## src/rtl/seq_mul_param_if.sv

```systemverilog
// Handshake and data bundle for the sequential Booth multiplier.
// SEQ_MUL_OVERFLOW_FLAG_EN adds the overflow flag to the bundle.
interface seq_mul_param_if #(
  parameter int WIDTH = 8
);
  logic                 start;
  logic                 signed_mode;
  logic [WIDTH-1:0]     data1;
  logic [WIDTH-1:0]     data2;
  logic                 busy;
  logic                 done;
  logic [2*WIDTH-1:0]   result;
  logic [WIDTH-1:0]     mul_out;
`ifdef SEQ_MUL_OVERFLOW_FLAG_EN
  logic                 overflow;

  modport master (
    output start, signed_mode, data1, data2,
    input  busy, done, result, mul_out, overflow
  );
  modport slave (
    input  start, signed_mode, data1, data2,
    output busy, done, result, mul_out, overflow
  );
`else
  modport master (
    output start, signed_mode, data1, data2,
    input  busy, done, result, mul_out
  );
  modport slave (
    input  start, signed_mode, data1, data2,
    output busy, done, result, mul_out
  );
`endif
endinterface

```

## src/rtl/seq_mul_param.sv

```systemverilog
// W-bit radix-2 Booth multiplier, signed/unsigned at runtime, fixed W+1 step latency.
// Optional OVERFLOW output enabled by defining SEQ_MUL_OVERFLOW_FLAG_EN.
module seq_mul_param #(
  parameter int WIDTH = 8
) (
  input  logic              clk,
  input  logic              reset,
  seq_mul_param_if.slave    bus
);
  localparam int AW = WIDTH + 2;
  localparam int QW = WIDTH + 1;
  localparam int PW = 2 * WIDTH;
  localparam int CW = $clog2(WIDTH + 2);
  localparam logic [CW-1:0] LAST_STEP = CW'(WIDTH);
  localparam logic [CW-1:0] CNT_ONE   = CW'(1);

  typedef enum logic [1:0] {
    IDLE = 2'b00,
    RUN  = 2'b01,
    FIN  = 2'b10
  } state_t;

  state_t          state_r;
  state_t          state_nxt_s;
  logic            accept_s;
  logic            last_s;
  logic            busy_r;
  logic            done_r;
  logic            sgn_r;
  logic [AW-1:0]   a_r;
  logic [AW-1:0]   m_r;
  logic [AW-1:0]   a_sum_s;
  logic [AW-1:0]   a_nxt_s;
  logic [QW-1:0]   q_r;
  logic [QW-1:0]   q_nxt_s;
  logic            q_m1_r;
  logic            q_m1_nxt_s;
  logic [CW-1:0]   cnt_r;
  logic [PW-1:0]   prod_s;
  logic [PW-1:0]   result_r;

  // Next-state decode; IDLE and FIN accept a new request identically
  always_comb begin
    state_nxt_s = state_r;
    accept_s    = 1'b0;
    last_s      = 1'b0;
    case (state_r)
      IDLE, FIN: begin
        if (bus.start) begin
          state_nxt_s = RUN;
          accept_s    = 1'b1;
        end else begin
          state_nxt_s = IDLE;
        end
      end
      RUN: begin
        if (cnt_r == LAST_STEP) begin
          state_nxt_s = FIN;
          last_s      = 1'b1;
        end else begin
          state_nxt_s = RUN;
        end
      end
      default: state_nxt_s = IDLE;
    endcase
  end

  // One Booth step: add/subtract M, then arithmetic shift of {A,Q,Q_-1}
  always_comb begin
    a_sum_s = a_r;
    case ({q_r[0], q_m1_r})
      2'b10:   a_sum_s = a_r - m_r;
      2'b01:   a_sum_s = a_r + m_r;
      default: a_sum_s = a_r;
    endcase
    a_nxt_s    = {a_sum_s[AW-1], a_sum_s[AW-1:1]};
    q_nxt_s    = {a_sum_s[0], q_r[QW-1:1]};
    q_m1_nxt_s = q_r[0];
    prod_s     = {a_nxt_s[WIDTH-2:0], q_nxt_s};
  end

  // State and handshake flags
  always_ff @(posedge clk) begin
    if (reset) begin
      state_r <= IDLE;
      busy_r  <= 1'b0;
      done_r  <= 1'b0;
    end else begin
      state_r <= state_nxt_s;
      busy_r  <= (state_nxt_s == RUN);
      done_r  <= (state_nxt_s == FIN);
    end
  end

  // Operand capture, iteration and product update
  always_ff @(posedge clk) begin
    if (reset) begin
      a_r      <= {AW{1'b0}};
      m_r      <= {AW{1'b0}};
      q_r      <= {QW{1'b0}};
      q_m1_r   <= 1'b0;
      cnt_r    <= {CW{1'b0}};
      sgn_r    <= 1'b0;
      result_r <= {PW{1'b0}};
    end else if (accept_s) begin
      // Two extra M bits keep A - M exact for zero-extended unsigned operands
      a_r    <= {AW{1'b0}};
      m_r    <= bus.signed_mode ? {{2{bus.data1[WIDTH-1]}}, bus.data1} : {2'b00, bus.data1};
      q_r    <= bus.signed_mode ? {bus.data2[WIDTH-1], bus.data2} : {1'b0, bus.data2};
      q_m1_r <= 1'b0;
      cnt_r  <= {CW{1'b0}};
      sgn_r  <= bus.signed_mode;
    end else if (state_r == RUN) begin
      a_r    <= a_nxt_s;
      q_r    <= q_nxt_s;
      q_m1_r <= q_m1_nxt_s;
      cnt_r  <= cnt_r + CNT_ONE;
      if (last_s) begin
        result_r <= prod_s;
      end
    end
  end

  assign bus.busy    = busy_r;
  assign bus.done    = done_r;
  assign bus.result  = result_r;
  assign bus.mul_out = result_r[WIDTH-1:0];

`ifdef SEQ_MUL_OVERFLOW_FLAG_EN
  logic overflow_r;

  function automatic logic ovf_check(input logic [PW-1:0] p, input logic sgn);
    logic [WIDTH:0] hi_s;
    hi_s = p[PW-1:WIDTH-1];
    if (sgn) begin
      return (|hi_s) && !(&hi_s);
    end else begin
      return |p[PW-1:WIDTH];
    end
  endfunction

  // Overflow flag follows every product update
  always_ff @(posedge clk) begin
    if (reset) begin
      overflow_r <= 1'b0;
    end else if ((state_r == RUN) && last_s) begin
      overflow_r <= ovf_check(prod_s, sgn_r);
    end
  end

  assign bus.overflow = overflow_r;
`endif

endmodule

```

## src/flat_wrapper.sv

```systemverilog
// flat-port wrapper written by rule: the top's interface ports become plain ports
module seq_mul_param_flat 
#(
  parameter int WIDTH = 8
)
  (clk, reset, bus_start, bus_signed_mode, bus_data1, bus_data2, bus_busy, bus_done, bus_result, bus_mul_out);
  seq_mul_param_if #(.WIDTH(WIDTH)) bus_i ();
  input  logic clk;
  input  logic reset;
  input wire logic [$bits(bus_i.start)-1:0] bus_start;
  input wire logic [$bits(bus_i.signed_mode)-1:0] bus_signed_mode;
  input wire logic [$bits(bus_i.data1)-1:0] bus_data1;
  input wire logic [$bits(bus_i.data2)-1:0] bus_data2;
  output wire logic [$bits(bus_i.busy)-1:0] bus_busy;
  output wire logic [$bits(bus_i.done)-1:0] bus_done;
  output wire logic [$bits(bus_i.result)-1:0] bus_result;
  output wire logic [$bits(bus_i.mul_out)-1:0] bus_mul_out;
  assign bus_i.start = bus_start;
  assign bus_i.signed_mode = bus_signed_mode;
  assign bus_i.data1 = bus_data1;
  assign bus_i.data2 = bus_data2;
  assign bus_busy = bus_i.busy;
  assign bus_done = bus_i.done;
  assign bus_result = bus_i.result;
  assign bus_mul_out = bus_i.mul_out;
  seq_mul_param #(.WIDTH(WIDTH)) u_core (.clk(clk), .reset(reset), .bus(bus_i));
endmodule
```

## config.mk

```make
export PLATFORM = ihp-sg13g2
export DESIGN_NAME = seq_mul_param_flat
export DESIGN_NICKNAME = d
export VERILOG_FILES = /design/src/rtl/seq_mul_param_if.sv /design/src/rtl/seq_mul_param.sv /design/src/flat_wrapper.sv
export SDC_FILE = /design/constraint.sdc
export NUM_CORES = 1
export LEC_CHECK = 0
export BUFFER_PORTS_ARGS = -buffer_cell sg13g2_buf_2
export CAP_MARGIN = 40
export CORE_ASPECT_RATIO = 0.7
export CORE_MARGIN = 35
export CORE_UTILIZATION = 57
export DETAILED_ROUTE_END_ITERATION = 7
export GPL_TIMING_DRIVEN = 0
export MAX_ROUTING_LAYER = Metal4
export PLACE_DENSITY = 0.88
export SLEW_MARGIN = 20
export SYNTH_ARGS = -nofsm -noshare
export SYNTH_HDL_FRONTEND = slang
export SYNTH_SLANG_ARGS = --single-unit
```

## constraint.sdc

```tcl
create_clock -name clk -period 2.7 [get_ports clk]
set_input_delay 0.54 -clock clk [delete_from_list [all_inputs] [get_ports clk]]
set_output_delay 0.54 -clock clk [all_outputs]
set_load 0.005 [all_outputs]
```

After elaboration in Yosys (flattened, before gate mapping)
Index checks and enable logic that the tools add are counted.

storage, ports and cells
  register bits = 53
  input port bits = 20
  output and inout port bits = 26
  logic and storage cells = 37

operators by class
  add/subtract/negate cells = 3
  equal/unequal tests = 7
  mux-type cells = 12
  bitwise operators = 1
  reductions and logical operators = 5

operators with widths
  operator                                                         count
  9-bit two-way mux                                                3
  10-bit one-hot mux with 2 select lines                           1
  10-bit adder                                                     1
  10-bit two-way mux                                               1
  10-bit subtractor                                                1
  2-bit by 1-bit == test with 1-bit output, second input constant  3
  2-bit == test, second input constant                             3
  1-bit two-way mux                                                5
  4-bit by 1-bit adder with 4-bit output, second input constant    1
  4-bit == test, second input constant                             1
  2-bit one-hot mux with 2 select lines                            1
  2-bit OR reduction                                               2
  3-bit AND reduction                                              1
  2-bit zero test                                                  1
  2-bit two-way mux                                                1
  2-bit nonzero test                                               1
  1-bit NOT                                                        1

Depth between registers and ports, before layout
Gate-level depths: netlist of run 1.

  word-level depth = 5
  mapped depth = 12
  depth with buffers taken out = 11

Worst setup path before layout of run 1
OpenSTA, ideal clock, no wires.

  kind = flip-flop to flip-flop
  start point = reg u_core.q_r[0]
  end point = reg u_core.a_r[7]
  library setup time = 0.135 ns
  arrival time = 1.847 ns
  path slack = 0.718 ns
  cell stages (with the launch flop) = 12
  buffers on the path = 0
  period minus slack after synthesis = 1.982 ns
  cells stage by stage = dfrbpq_1 > nand2b_2 > and2_1 > a221oi_1 > a221oi_1 > or4_1 > a221oi_1 > or3_1 > a22oi_1 > a21o_1 > and3_1 > nor4_2

between the ends
  cells in the longest elaborated chain, start to end = 2

RTL lines
  element                                                                    line                  RTL
  start: declaration                                                         seq_mul_param.sv:34   logic [QW-1:0] q_r;
  start signal: assignment                                                   seq_mul_param.sv:100  q_r <= {QW{1'b0}};
  start signal: assignment                                                   seq_mul_param.sv:109  q_r <= bus.signed_mode ? {bus.data2[WIDTH-1], bus.data2} : {1'b0, bus.data2};
  start signal: assignment                                                   seq_mul_param.sv:115  q_r <= q_nxt_s;
  2-bit by 1-bit == test with 1-bit output or 2-bit == test (tied branches)  seq_mul_param.sv:71   case ({q_r[0], q_m1_r})
  10-bit one-hot mux with 2 select lines (*)                                 seq_mul_param.sv:71
  end signal: assignment                                                     seq_mul_param.sv:98   a_r <= {AW{1'b0}};
  end signal: assignment                                                     seq_mul_param.sv:107  a_r <= {AW{1'b0}};
  end signal: assignment                                                     seq_mul_param.sv:114  a_r <= a_nxt_s;
  end: declaration                                                           seq_mul_param.sv:30   logic [AW-1:0] a_r;

Mark *: on every way between the ends. The rest lies on a longest branch, timed or not.
A chain may end at the register's enable or synchronous reset.

Worst setup path in the final report of run 1
  start point = reg u_core.m_r[0]
  end point = reg u_core.result_r[15], in the netlist u_core.bus.result[15]

between the ends
  cells in the longest elaborated chain, start to end = 2

RTL lines
  element                                            line                                      RTL
  start: declaration                                 seq_mul_param.sv:31                       logic [AW-1:0] m_r;
  start signal: assignment                           seq_mul_param.sv:99                       m_r <= {AW{1'b0}};
  start signal: assignment                           seq_mul_param.sv:108                      m_r <= bus.signed_mode ? {{2{bus.data1[WIDTH-1]}}, bus.data1} : {2'b00, bus.data1};
  10-bit adder or 10-bit subtractor (tied branches)  seq_mul_param.sv:73, seq_mul_param.sv:72
  10-bit one-hot mux with 2 select lines (*)         seq_mul_param.sv:71
  end signal: assignment                             seq_mul_param.sv:104                      result_r <= {PW{1'b0}};
  end signal: assignment                             seq_mul_param.sv:119                      result_r <= prod_s;
  end: declaration                                   seq_mul_param.sv:40                       logic [PW-1:0] result_r;

Marks and branches as above.

==> results of run 1 <==
==> layout make-up <==
cell class | count | share of cell area, %
Tie cell | 50 | 5.838
Timing Repair Buffer | 62 | 8.523
Sequential cell | 50 | 39.40
Buffer | 28 | 3.298
Clock inverter | 6 | 0.5254
Inverter | 9 | 0.7881
Clock buffer | 9 | 2.102
Multi-Input combinational cell | 269 | 39.52
==> worst min path at each step <==
stage | end | depth (start not counted)
2_1_floorplan | u_core.m_r[6] | 2
3_3_place_gp | u_core.bus.result[9] | 2
3_5_place_dp | u_core.bus.result[10] | 2
4_1_cts | u_core.bus.result[9] | 2
5_1_grt | u_core.bus.result[1] | 2
6_report | u_core.bus.result[8] | 2
==> power groups by stage <==
stage               registers [W]  logic [W]  clock network, W
detailed placement        0.00106   0.000179                 0
global route              0.00104   0.000204          0.000320
finish                    0.00104   0.000187          0.000296
global placement          0.00106   0.000163                 0
floorplan                 0.00105   0.000128                 0
CTS                       0.00104   0.000180          0.000299
==> metal layers <==
metal	vias to the layer above	track usage, %
Metal5	-	-
Metal4	0	0.06457
Metal3	79	9.038
Metal2	1208	14.24
Metal1	1431	-
==> tightest hold or removal path: cells and delay by family, from the launching register on <==
kind / cells / cell delay (ns)
and+or+nand+nor: 1 / 0.03
AOI/OAI and AO/OA: 1 / 0.07
DFF: 1 / 0.18
==> cell families after synthesis <==
| family | share of synthesized area, % |
|---|---|
| flops | 47.41 |
| buf+inv | 4.916 |
| xor+xnor | 5.338 |
| simple gates | 27.74 |
| compound gates | 14.46 |
| other cells | 0.1405 |
==> cell usage after synthesis, types with 2 or more instances <==
| cell type | n |
|---|---|
| nand2_1 | 68 |
| dfrbpq_1 | 50 |
| nor2_1 | 47 |
| a21oi_1 | 40 |
| buf_1 | 27 |
| nor3_1 | 15 |
| o21ai_1 | 15 |
| a22oi_1 | 14 |
| xnor2_1 | 12 |
| inv_1 | 9 |
| nor2b_1 | 9 |
| nand3_1 | 8 |
| xor2_1 | 7 |
| nand2b_1 | 5 |
| a221oi_1 | 4 |
| and2_1 | 4 |
| nor4_1 | 4 |
| a21o_1 | 3 |
| and3_1 | 3 |
| or3_1 | 3 |
| nand4_1 | 2 |
==> metrics by stage <==
step	setup WS (ns)	instances	total power, W	area, µm²
after CTS	0.3322	483	0.001521	6216
after detailed placement	0.3551	468	0.001236	6053
after floorplan	0.7181	406	0.001179	5523
final	0.2634	483	0.001525	6216
after global placement	0.4803	450	0.001218	5922
after global routing	0.09626	483	0.001567	6216
==> layout by cell type, fill, tap and decap left out, drive strengths merged, types with 5 or more instances in the layout <==
cell,netlist,layout
xnor2,12,12
nand3,8,8
o21ai,15,15
a22oi,14,14
inv,9,15
xor2,7,7
nor4,5,5
buf,28,99
nor2,47,47
nand2b,6,6
nor2b,10,10
nor3,15,15
tiehi,1,50
nand2,68,68
dfrbpq,50,50
a21oi,40,40
==> registers in the layout (all words and copies together), names as in the netlist <==
register,flops
u_core.q_r,9
u_core.state_r,1
u_core.bus.result,16
u_core.cnt_r,4
u_core.bus.done,1
u_core.q_m1_r,1
u_core.m_r,9
u_core.a_r,9
==> summary.md, run 1 <==
The run finished with clean final reports. Among cell families on the critical path, the largest total delay comes from compound AO/OA/AOI/OAI gates. Post-route core utilization: 72.28%. After detailed routing, no signal wire sits above Metal4. Summed over all nets, the switching power comes to 0.0003015 W.

Row generation in the floorplan step produced 20 rows. In the final layout, the share of cells above drive strength 1 is 11.80%. The net count of the finished layout is 499. For the overall via count from detail_route, the log shows 2718. The number of buffers and inverters on the critical path works out to 2. Summed over all layers, the global routing overflow is 0. The max-slew violation count is 0, and the floorplan core area is 0.008600 mm².

A synthesized cell averages 14.47 µm². Dividing total power by cell area gives a power density of 245.3 mW/mm². The floorplan step set the die width to 183.8 µm. In this design, the stage delay of the slowest critical-path cell is 0.34 ns.

In this run the most critical hold path is launched from u_core.bus.result[8]. After detailed routing, the number of vias per cell comes to 5.627. The tools report the Metal3 layer wire length in the routed design as 5142 µm. Traced cell by cell, the critical path runs through buf_1 > buf_1 > and2_1 > a221oi_1 > a221oi_1 > or4_1 > a221oi_1 > or3_1 > a21oi_1 > nor4_1 > nor3_1 > nor3_1. The number of max-fanout violations in the final report is 0. From synthesis to final layout, the design area changed by 20.29%.

For the worst setup path, the data required time is 2.81 ns. Count of port buffers added during placement: 44. For the worst-skew pair, the clock arrives at the later sink with an insertion delay of 0.24 ns.

The congestion estimate from routability-driven global placement came to 0.6269. Cell depth of the worst setup path: 12. Counting the fill cells in the layout gives 404.

The most critical setup path has its endpoint at u_core.bus.result[15]. Counting distinct cell types in the post-synthesis netlist gives 29. The final-layout worst hold slack is 0.3096 ns. After synthesis, the cell types taking the most area are dfrbpq_1 (47%), nand2_1 (9.6%), a21oi_1 (7.0%), nor2_1 (6.6%), buf_1 (3.8%). The die height was 149.7 µm; the part of the total power dissipated in the clock network was 19.4%. The run gives 60.08% as the initial standard-cell utilization of the core. The worst setup path is of the register to register kind. The maximum fanout encountered on the critical timing path came out at 8.

Of all cell types, the one taking the most synthesized area is dfrbpq_1. The via count of the first global-routing pass was 2783; the number of clock sinks was 50. The pre-antenna-repair detailed-routing pass consisted of 4 iterations. The count of nets left with antenna violations after detail routing was 0. Clock-pin slew was measured on the worst setup and hold paths at 0.05 ns.

Setup violations remaining at the end of the flow were counted as 0. Reported max-cap violation count: 0. The worst register-to-register path begins at u_core.m_r[0].

The worst path uses 90.25% of the clock period. After detailed routing, the average wire length per cell comes to 24.69 µm. Of the total power, combinational logic draws 12.2%. Wire segments on Metal4 add up to 429 µm in the final route. For this block, the initial DRC count from the detailed router was 171.

The yosys synthesis warning count is 1, and the post-synthesis instance area is 0.005167 mm². Maximum number of pins on one net before global-route repair: 9. The die covers 0.02751 mm².

The number of clock buffers added by TritonCTS is 9. Counting cells, the worst reg-to-reg path comes to 12. In this run the tightest slew margin relative to its limit is 85.39%.

The transition time at the pin with the least slew margin works out to 0.3663 ns. Reg-to-reg critical path endpoint: u_core.bus.result[15]. Clock tree skew after final layout: 0.01020 ns. The root buffer cell chosen for the clock tree is buf_4. After detailed routing, the number of remaining DRC violations is 0.

The tools report the power share of the sequential group as 68.4%. Setup repair after global routing left no endpoint under its margin. Net switching is 19.77% of the power. The tools report the maximum clock path buffer count as 2. Pin placement for this block handled 46 I/O pins. TritonCTS built the clock tree. The tap cell count was 0; the flop and latch count out of synthesis was 50. STA classifies the critical path startpoint as a register. After detailed routing, the total wire length is 11930 µm. In the final layout, the multi-input gates occupy 0.002457 mm². In the final timing run, aggregate negative setup slack is 0 ns.

The total of hold buffers inserted after clock tree synthesis is 0. The logs give 0 for the number of gates resized after CTS and 0 for the number of diodes added for antenna fixing. The total leakage power came out at 176.8 nW.

The most critical setup path has its startpoint at u_core.m_r[0]. The main flop type after synthesis was dfrbpq_1. After clock tree synthesis, the setup repair step added 0 buffers. The clock tree synthesis step divided the H-tree into 3 levels. The largest individual stage delay along the critical path comes from the cell a221oi_1. For this run, the total global-route usage over all layers was measured as 7.890%.

The worst setup path is captured at a register. First-pass GRT wire length: 18010 µm. In the final layout, flip-flops and latches occupy 0.002449 mm². The initial antenna violation count was 0; the internal reg-to-reg setup slack was 0.26 ns. In the synthesized netlist, the number of instances is 357. Counting stages on the worst path, the most repeated cell is a221oi_1. Based on the critical path, the design can be clocked at up to 0.4104 GHz.

Summing the sequential cell areas from Yosys gives 47.41% of the chip area. The path type of the worst min-delay path is register to register. The area share of the leading cell type in the synthesized netlist was 47.41%. Subtracting the final worst setup slack from the clock period gives 2.437 ns. The HPWL after detailed placement is 9751 µm. After detailed routing, the wire length on Metal2 is 6356 µm.

Highest ir drop seen on vdd: 4.476 mV. The design internal power is 0.001223 W, and the final number of hold-violating endpoints is 0. For the worst setup path, the data arrival time is 2.54 ns.
No activity file was read; power rests on OpenSTA's default activity.
==> run 2, diff against run 1 <==
PLACE_DENSITY = 0.81   (was 0.88)
==> run 2 against run 1 <==
  * Register-to-register slack hardly changed
  * Cell count stayed put
  * Largest cell class unchanged
  * Die area stayed put
  * Clock skew is 0.0038 ns lower
  * Critical endpoint unchanged
  * Largest power group unchanged
  * Worst setup slack worse by 0.0078 ns
  * First-iteration DRC count is 15% lower
  * Hold slack better by 0.0029 ns
  * Non-clock buffer count stayed put
==> summary.md, run 2 (synthesis results as in run 1) <==
The initial standard-cell utilization of the core was 60.08% (unchanged); the cell area after placement was 0.006053 mm² (unchanged). The tightest min-delay check is of the register to register type. The transition time at the pin with the least slew margin is 0.3742 ns (+0.007881 ns), and the number of max-fanout violations in the final report is 0 (unchanged).

The maximum number of pins on one net before global-route repair came out at 9 (unchanged). The highest metal layer carrying signal wires in the routed design is Metal4. The tools report the kind of end point of the critical path as a register.

For the latest clock arrival within the worst-skew pair, the log shows 0.24 ns (about the same). The layout overhead on the synthesized area was 20.29% (unchanged); the total wirelength of the detailed-routed design was 11380 µm (-4.6%). The via count of the first global-routing pass came out at 2787 (+0.14%). The final standard cell area without fillers came out at 0.006216 mm² (unchanged). The fraction of final layout cells sized beyond drive strength 1 came out at 11.80% (unchanged). The average routed wire per standard cell came out at 23.57 µm (-4.6%).

The logs give 145 (-15%) for the iteration-0 DRC count of the detailed router and 0 ns (unchanged) for the setup TNS after final layout. The tools report the number of H-tree levels as 3 (unchanged). The run gives 85.08% (-0.31 points) as the worst slew margin relative to its limit. For the overflow left after global routing, the log shows 0 (unchanged). The areal power density over the cells came out at 244.2 mW/mm² (-0.45%).

TritonCTS built the clock tree. The tools report the reported max-cap violation count as 0 (unchanged). In the layout the commonest cells are nand2_1 (68), dfrbpq_1 (50), tiehi (50). The shortest period the worst path allows was 2.444 ns (+0.007814 ns). The final number of hold-violating endpoints is 0 (unchanged), and the vias per cell is 5.605 (-0.40%). The overall track demand over capacity in global routing was 7.865% (-0.025 points); the worst endpoint required time was 2.81 ns (about the same). Net count reported at finish: 499 (unchanged). The run finished with clean final reports. The count of nets left with antenna violations after detail routing is 0 (unchanged). The library cell used most frequently in the layout, excluding fill and tap cells, is nand2_1.

The maximum clock path buffer count was 2 (unchanged); the initial antenna violation count was 0 (unchanged). The run gives 306 µm (-29%) as the detailed-routed wire length on Metal4. The floorplan core area was 0.008600 mm² (unchanged); the max-slew violation count was 0 (unchanged). The maximum fanout encountered on the critical timing path was 8 (unchanged); the full die area was 0.02751 mm² (unchanged). Global placement routability congestion: 0.6096 (-2.8%). The overall via count from detail_route was 2707 (-0.40%); the number of diodes added for antenna fixing was 0 (unchanged). The die height came out at 149.7 µm (unchanged). The run gives 0 (unchanged) as the count of buffers added by post-CTS timing repair for setup. The tools report the setup-violating endpoint count in the final report as 0 (unchanged). The clock tree skew after final layout was 0.006388 ns (-0.003807 ns). The detailed-routing wirelength on Metal2 is 5753 µm (-9.5%), and the cell row count is 20 (unchanged).

For the highest ir drop seen on vdd, the log shows 2.423 mV (-46%). The logs give 4 (unchanged) for the first-pass iteration count of the detailed router and 50 (unchanged) for the number of clock sinks. The final clock period utilization by the worst path is 90.53% (+0.29 points), and the count of port buffers added during placement is 44 (unchanged).

For the highest attainable clock frequency, the log shows 0.4091 GHz (-0.32%). The post-detailed-route DRC marker count is 0 (unchanged), and the top-level port count is 46 (unchanged). Setup repair after global routing left no endpoint under its margin. For the Metal3 layer wire length in the routed design, the log shows 5324 µm (+3.5%). The launching element type of the critical path was a register.

The setup path with the least slack is of type register to register. The flip-flop count of the largest register, all copies and words added is 16 (unchanged). The clock buffer count from CTS was 9 (unchanged). The run gives 18070 µm (+0.32%) as the first-pass GRT wire length. The total leakage power came out at 174.1 nW (-1.6%). Clock-pin transition on the worst setup and hold timing paths: 0.05 ns (about the same). The worst endpoint data arrival time was 2.56 ns (+0.02 ns); the number of gates resized after CTS was 0 (unchanged).

The tap cell count was 0 (unchanged). HPWL reported at the end of detailed placement: 9487 µm (-2.7%). The root buffer cell chosen for the clock tree is buf_4. The x dimension of the die came out at 183.8 µm (unchanged).

The total of hold buffers inserted after clock tree synthesis is 0 (unchanged).
==> run 2: metal layers <==
metal | vias to the layer above | GRT usage [%]
Metal4 | 0 | 0
Metal5 | - | -
Metal2 | 1215 | 13.27
Metal1 | 1433 | -
Metal3 | 59 | 9.779
==> run 2: worst paths after layout <==
path	from	end	slack (ns)	cells after the start
setup / recovery	u_core.m_r[1]	u_core.bus.result[15]	0.26	12
hold / removal	u_core.bus.result[10]	u_core.bus.result[10]	0.31	2
setup reg to reg	u_core.m_r[1]	u_core.bus.result[15]	0.26	12
hold reg to reg	u_core.bus.result[10]	u_core.bus.result[10]	0.31	2
==> run 2: stage by stage <==
stage | cells | total power [W] | utilization, % | hold WS [ns] | worst slack, ns
after floorplan | 406 | 0.001179 | - | 0.2776 | 0.7181
after global placement | 450 | 0.001220 | 68.86 | 0.2904 | 0.4203
after detailed placement | 468 | 0.001235 | 70.38 | 0.3012 | 0.3228
after CTS | 483 | 0.001520 | 72.28 | 0.3132 | 0.3007
after global routing | 483 | 0.001571 | 72.28 | 0.3272 | 0.01452
final | 483 | 0.001518 | 72.28 | 0.3126 | 0.2556
==> run 2: worst max-delay path, stage by stage, from the launching register on <==
cell      delay [ns]
dfrbpq_1        0.17
buf_1           0.08
buf_1           0.15
a21o_1          0.14
a221oi_1        0.31
a221oi_1        0.15
or4_1           0.21
a221oi_1        0.36
or3_1           0.23
a21oi_1         0.10
nor4_1          0.22
nor3_1          0.10
nor3_1          0.08
==> run 2: final cells by class <==
class,count,area [µm²]
clock inverter,6,32.66
timing repair buffer,62,529.8
multi-input combinational,269,2457
clock buffer,9,130.6
tie,50,362.9
sequential,50,2449
inverter,9,48.99
buffer,28,205.0
fill,427,2384
==> run 2: report_power, final <==
group          total [W]  internal (W)  switching (W)
logic           0.000182     0.0000661       0.000116
registers        0.00104       0.00103      0.0000147
clock network   0.000293      0.000130       0.000164
total            0.00152       0.00122       0.000295
==> run 3, diff against run 2 <==
ABC_AREA = 1   (was not set)
CORE_MARGIN = 20   (was 35)
CORE_UTILIZATION = 56   (was 57)
==> run 3 against run 2 <==
  * Flip-flop and latch count is the same
  * Die area decreased by 36%
  * Wire length fell by 16%
  * Sequential share of layout area up 3.1 points
  * First-iteration DRC count shrank 17%
  * Fmax rose by 33%
  * Largest cell class is now flip-flops and latches
==> summary.md, run 3 <==
For the number of gates resized after CTS, the log shows 0 (unchanged). The number of cells on the worst hold path came out at 2 (unchanged). The run gives 0 (unchanged) as the total of hold buffers inserted after clock tree synthesis. The cell with the most instances after synthesis was dfrbpq_1.

For the maximum clock path buffer count, the log shows 2 (unchanged). The library cells used most frequently in the layout, excluding fill and tap cells, are dfrbpq_1 (50), tiehi (50), o21ai_1 (46). Setup repair after global routing left no endpoint under its margin. The logs give 9589 µm (-16%) for the total wirelength of the detailed-routed design and 306 (-14%) for the gate count after technology mapping.

The first-pass GRT wire length is 15440 µm (-15%), and the flop and latch count out of synthesis is 50 (unchanged). Flip-flop count of the largest register, all copies and words added: 16 (unchanged). Worst reg2reg path startpoint: u_core.q_r[0]. Ranked by instance count, the synthesized netlist is headed by dfrbpq_1 (50), o21ai_1 (46), a21oi_1 (39). The worst slew margin relative to its limit was 84.44% (-0.64 points). The worst endpoint data arrival time came out at 1.97 ns (-0.59 ns). The logs give 325 µm (+6.2%) for the detailed-routed wire length on Metal4 and 60.18% (+0.096 points) for the initial standard-cell utilization of the core. The tap cell count was 0 (unchanged). The detailed-routing wirelength on Metal2 is 5091 µm (-12%).

The tools report the final number of hold-violating endpoints as 0 (unchanged). For the cell row count, the log shows 19 (-5.0%). Number of max-fanout violations in the final report: 0 (unchanged). The mean instance size in the synthesized netlist came out at 15.46 µm² (+6.8%). The overflow left after global routing was 0 (unchanged). HPWL reported at the end of detailed placement: 7754 µm (-18%).

For the count of nets left with antenna violations after detail routing, the log shows 0 (unchanged). The hold path startpoint is u_core.bus.result[0]. Post-route core utilization: 73.27% (+0.99 points). The number of diodes added for antenna fixing is 0 (unchanged). Top-level port count: 46 (unchanged). The net count reported at finish was 445 (-11%). The areal power density over the cells works out to 269.6 mW/mm² (+10%). The min-delay analysis places its worst path in the category register to register.

The count of filler cells inserted in the layout is 395 (-7.5%). Cell taking the most area after synthesis: dfrbpq_1. The first-pass iteration count of the detailed router is 4 (unchanged), and the vias per cell is 5.371 (-4.2%). The number of H-tree levels was 3 (unchanged); the count of port buffers added during placement was 45 (+2.3%). The overall via count from detail_route is 2304 (-15%). The highest ir drop seen on vdd came out at 2.466 mV (+1.8%). The run gives 9 (unchanged) as the maximum number of pins on one net before global-route repair. Reported max-cap violation count: 0 (unchanged). The average routed wire per standard cell works out to 22.35 µm (-5.2%). The kind of end point of the critical path was a register. Launching element type of the critical path: a register. In the synthesized netlist the dominant register cell turns out to be dfrbpq_1.

Worst endpoint required time: 2.82 ns (about the same). The full die area was 0.01752 mm² (-36%); the transition time at the pin with the least slew margin was 0.3901 ns (+0.01593 ns). For the clock buffer count from CTS, the log shows 9 (unchanged). Metal3 layer wire length in the routed design: 4173 µm (-22%). TritonCTS built the clock tree.

The run gives 26 (-10%) as the count of cell types in the netlist. The logs give 0.5742 (-5.8%) for the global placement routability congestion and 50 (unchanged) for the number of clock sinks. The x dimension of the die works out to 149.9 µm (-18%). The highest attainable clock frequency was 0.5425 GHz (+33%); the final clock period utilization by the worst path was 68.28% (-22 points). The run gives 121 (-17%) as the iteration-0 DRC count of the detailed router.

The flow ran to the end, and the final reports show no timing, DRC or antenna violations. The setup TNS after final layout was 0 ns (unchanged); the die height was 116.9 µm (-22%). The total leakage power came out at 154.5 nW (-11%). The setup-violating endpoint count in the final report was 0 (unchanged); the fraction of final layout cells sized beyond drive strength 1 was 16.78% (+5.0 points). The clock-pin transition on the worst setup and hold timing paths is 0.05 ns (about the same). The worst setup path is of the register to register kind. The maximum fanout encountered on the critical timing path is 8 (unchanged). Compared with the post-synthesis result, the final layout area differs by 21.75%. The max-slew violation count was 0 (unchanged). The initial antenna violation count was 0 (unchanged). For the overall track demand over capacity in global routing, the log shows 10.95% (+3.1 points).

The count of buffers added by post-CTS timing repair for setup came out at 0 (unchanged). In this run the clock root is driven by a buf_4. The share of the yosys chip area belonging to registers came out at 51.79% (+4.4 points). In this run the worst setup path begins at u_core.q_r[0]. Ranked by total cell area, the synthesized netlist is headed by dfrbpq_1 (52%), o21ai_1 (8.8%), a21oi_1 (7.5%), xnor2_1 (5.2%), inv_1 (3.9%).

The area share of the leading cell type in the synthesized netlist came out at 51.79% (+4.4 points). The clock tree skew after final layout came out at 0.006165 ns (-0.0002233 ns). Floorplan core area: 0.007860 mm² (-8.6%). The run gives 1 (unchanged) as the yosys synthesis warning count. The length in cells of the worst reg-to-reg path was 19 (+7).

The shortest period the worst path allows is 1.843 ns (-0.6010 ns), and the latest clock arrival within the worst-skew pair is 0.24 ns (about the same). The post-detailed-route DRC marker count is 0 (unchanged). The via count of the first global-routing pass was 2468 (-11%).

For the post-synthesis instance area, the log shows 0.004730 mm² (-8.5%).
-- run 3: changes by cell type after synthesis, moves of 12 or more --
| cell | delta |
|---|---|
| nand2_1 | -44 |
| o21ai_1 | +31 |
| nor2_1 | -30 |
| inv_1 | +25 |
| nor3_1 | -13 |
| nand2_2 | +12 |
-- run 3: worst max-delay path, cell delays in order, from the launching register on --
cell	delay, ns
dfrbpq_1	0.25
inv_4	0.05
nand2_2	0.10
nand2_2	0.07
xnor2_1	0.13
xnor2_1	0.15
o21ai_1	0.16
nand2_1	0.09
nand2_2	0.06
nand2_2	0.05
nand2_2	0.05
nand2_2	0.05
nand2_2	0.05
nand2_2	0.05
nand2_2	0.05
nand2_2	0.06
nand3_1	0.07
nand2_2	0.07
o21ai_1	0.12
a21oi_2	0.08
-- run 3: metrics by stage --
step / total power [W] / area, µm² / hold slack, ns / cells / worst slack, ns
3_5_place_dp: 0.001268 / 5596 / 0.2978 / 414 / 0.8562
6_report: 0.001553 / 5759 / 0.3064 / 429 / 0.8566
4_1_cts: 0.001556 / 5759 / 0.3123 / 429 / 0.8639
3_3_place_gp: 0.001252 / 5494 / 0.2919 / 400 / 0.9543
5_1_grt: 0.001611 / 5759 / 0.3250 / 429 / 0.6162
2_1_floorplan: 0.001213 / 5086 / 0.2868 / 355 / 1.108
-- run 3: layout make-up --
| class | count | area (µm²) | share of cell area [%] |
|---|---|---|---|
| tie | 50 | 362.9 | 6.301 |
| inverter | 36 | 203.2 | 3.529 |
| clock inverter | 6 | 32.66 | 0.5671 |
| buffer | 18 | 130.6 | 2.268 |
| timing repair buffer | 59 | 509.8 | 8.853 |
| sequential | 50 | 2449 | 42.53 |
| clock buffer | 9 | 130.6 | 2.268 |
| multi-input combinational | 201 | 1940 | 33.68 |
-- run 3: final timing paths --
kind                                to  slack (ns)
setup / recovery         u_core.a_r[7]        0.86
setup reg to reg         u_core.a_r[7]        0.86
hold reg to reg   u_core.bus.result[0]        0.31
hold / removal    u_core.bus.result[0]        0.31
-- run 3: power breakdown --
part	internal (W)	switching, W
registers	0.00104	0.0000161
clock network	0.000130	0.000165
logic	0.0000785	0.000128
-- run 3: cells by family (layout without fill, tap and decap cells) --
group	Yosys count	in the layout	share of synthesized area, %
xor gates and xnor gates	21	21	6.445
AOI/OAI and AO/OA	98	98	19.52
other	1	50	0.1534
and+or+nand+nor	82	82	15.04
DFF	50	50	51.79
buffers and inverters	54	128	7.058
-- run 3: per-layer routing --
metal   GRT usage (%)  up-vias  part of all wire (%)
Metal5              -        -                     0
Metal2          19.15     1023                    53
Metal1              -     1243                     -
Metal3          12.78       38                    44
Metal4         0.4417        0                   3.4
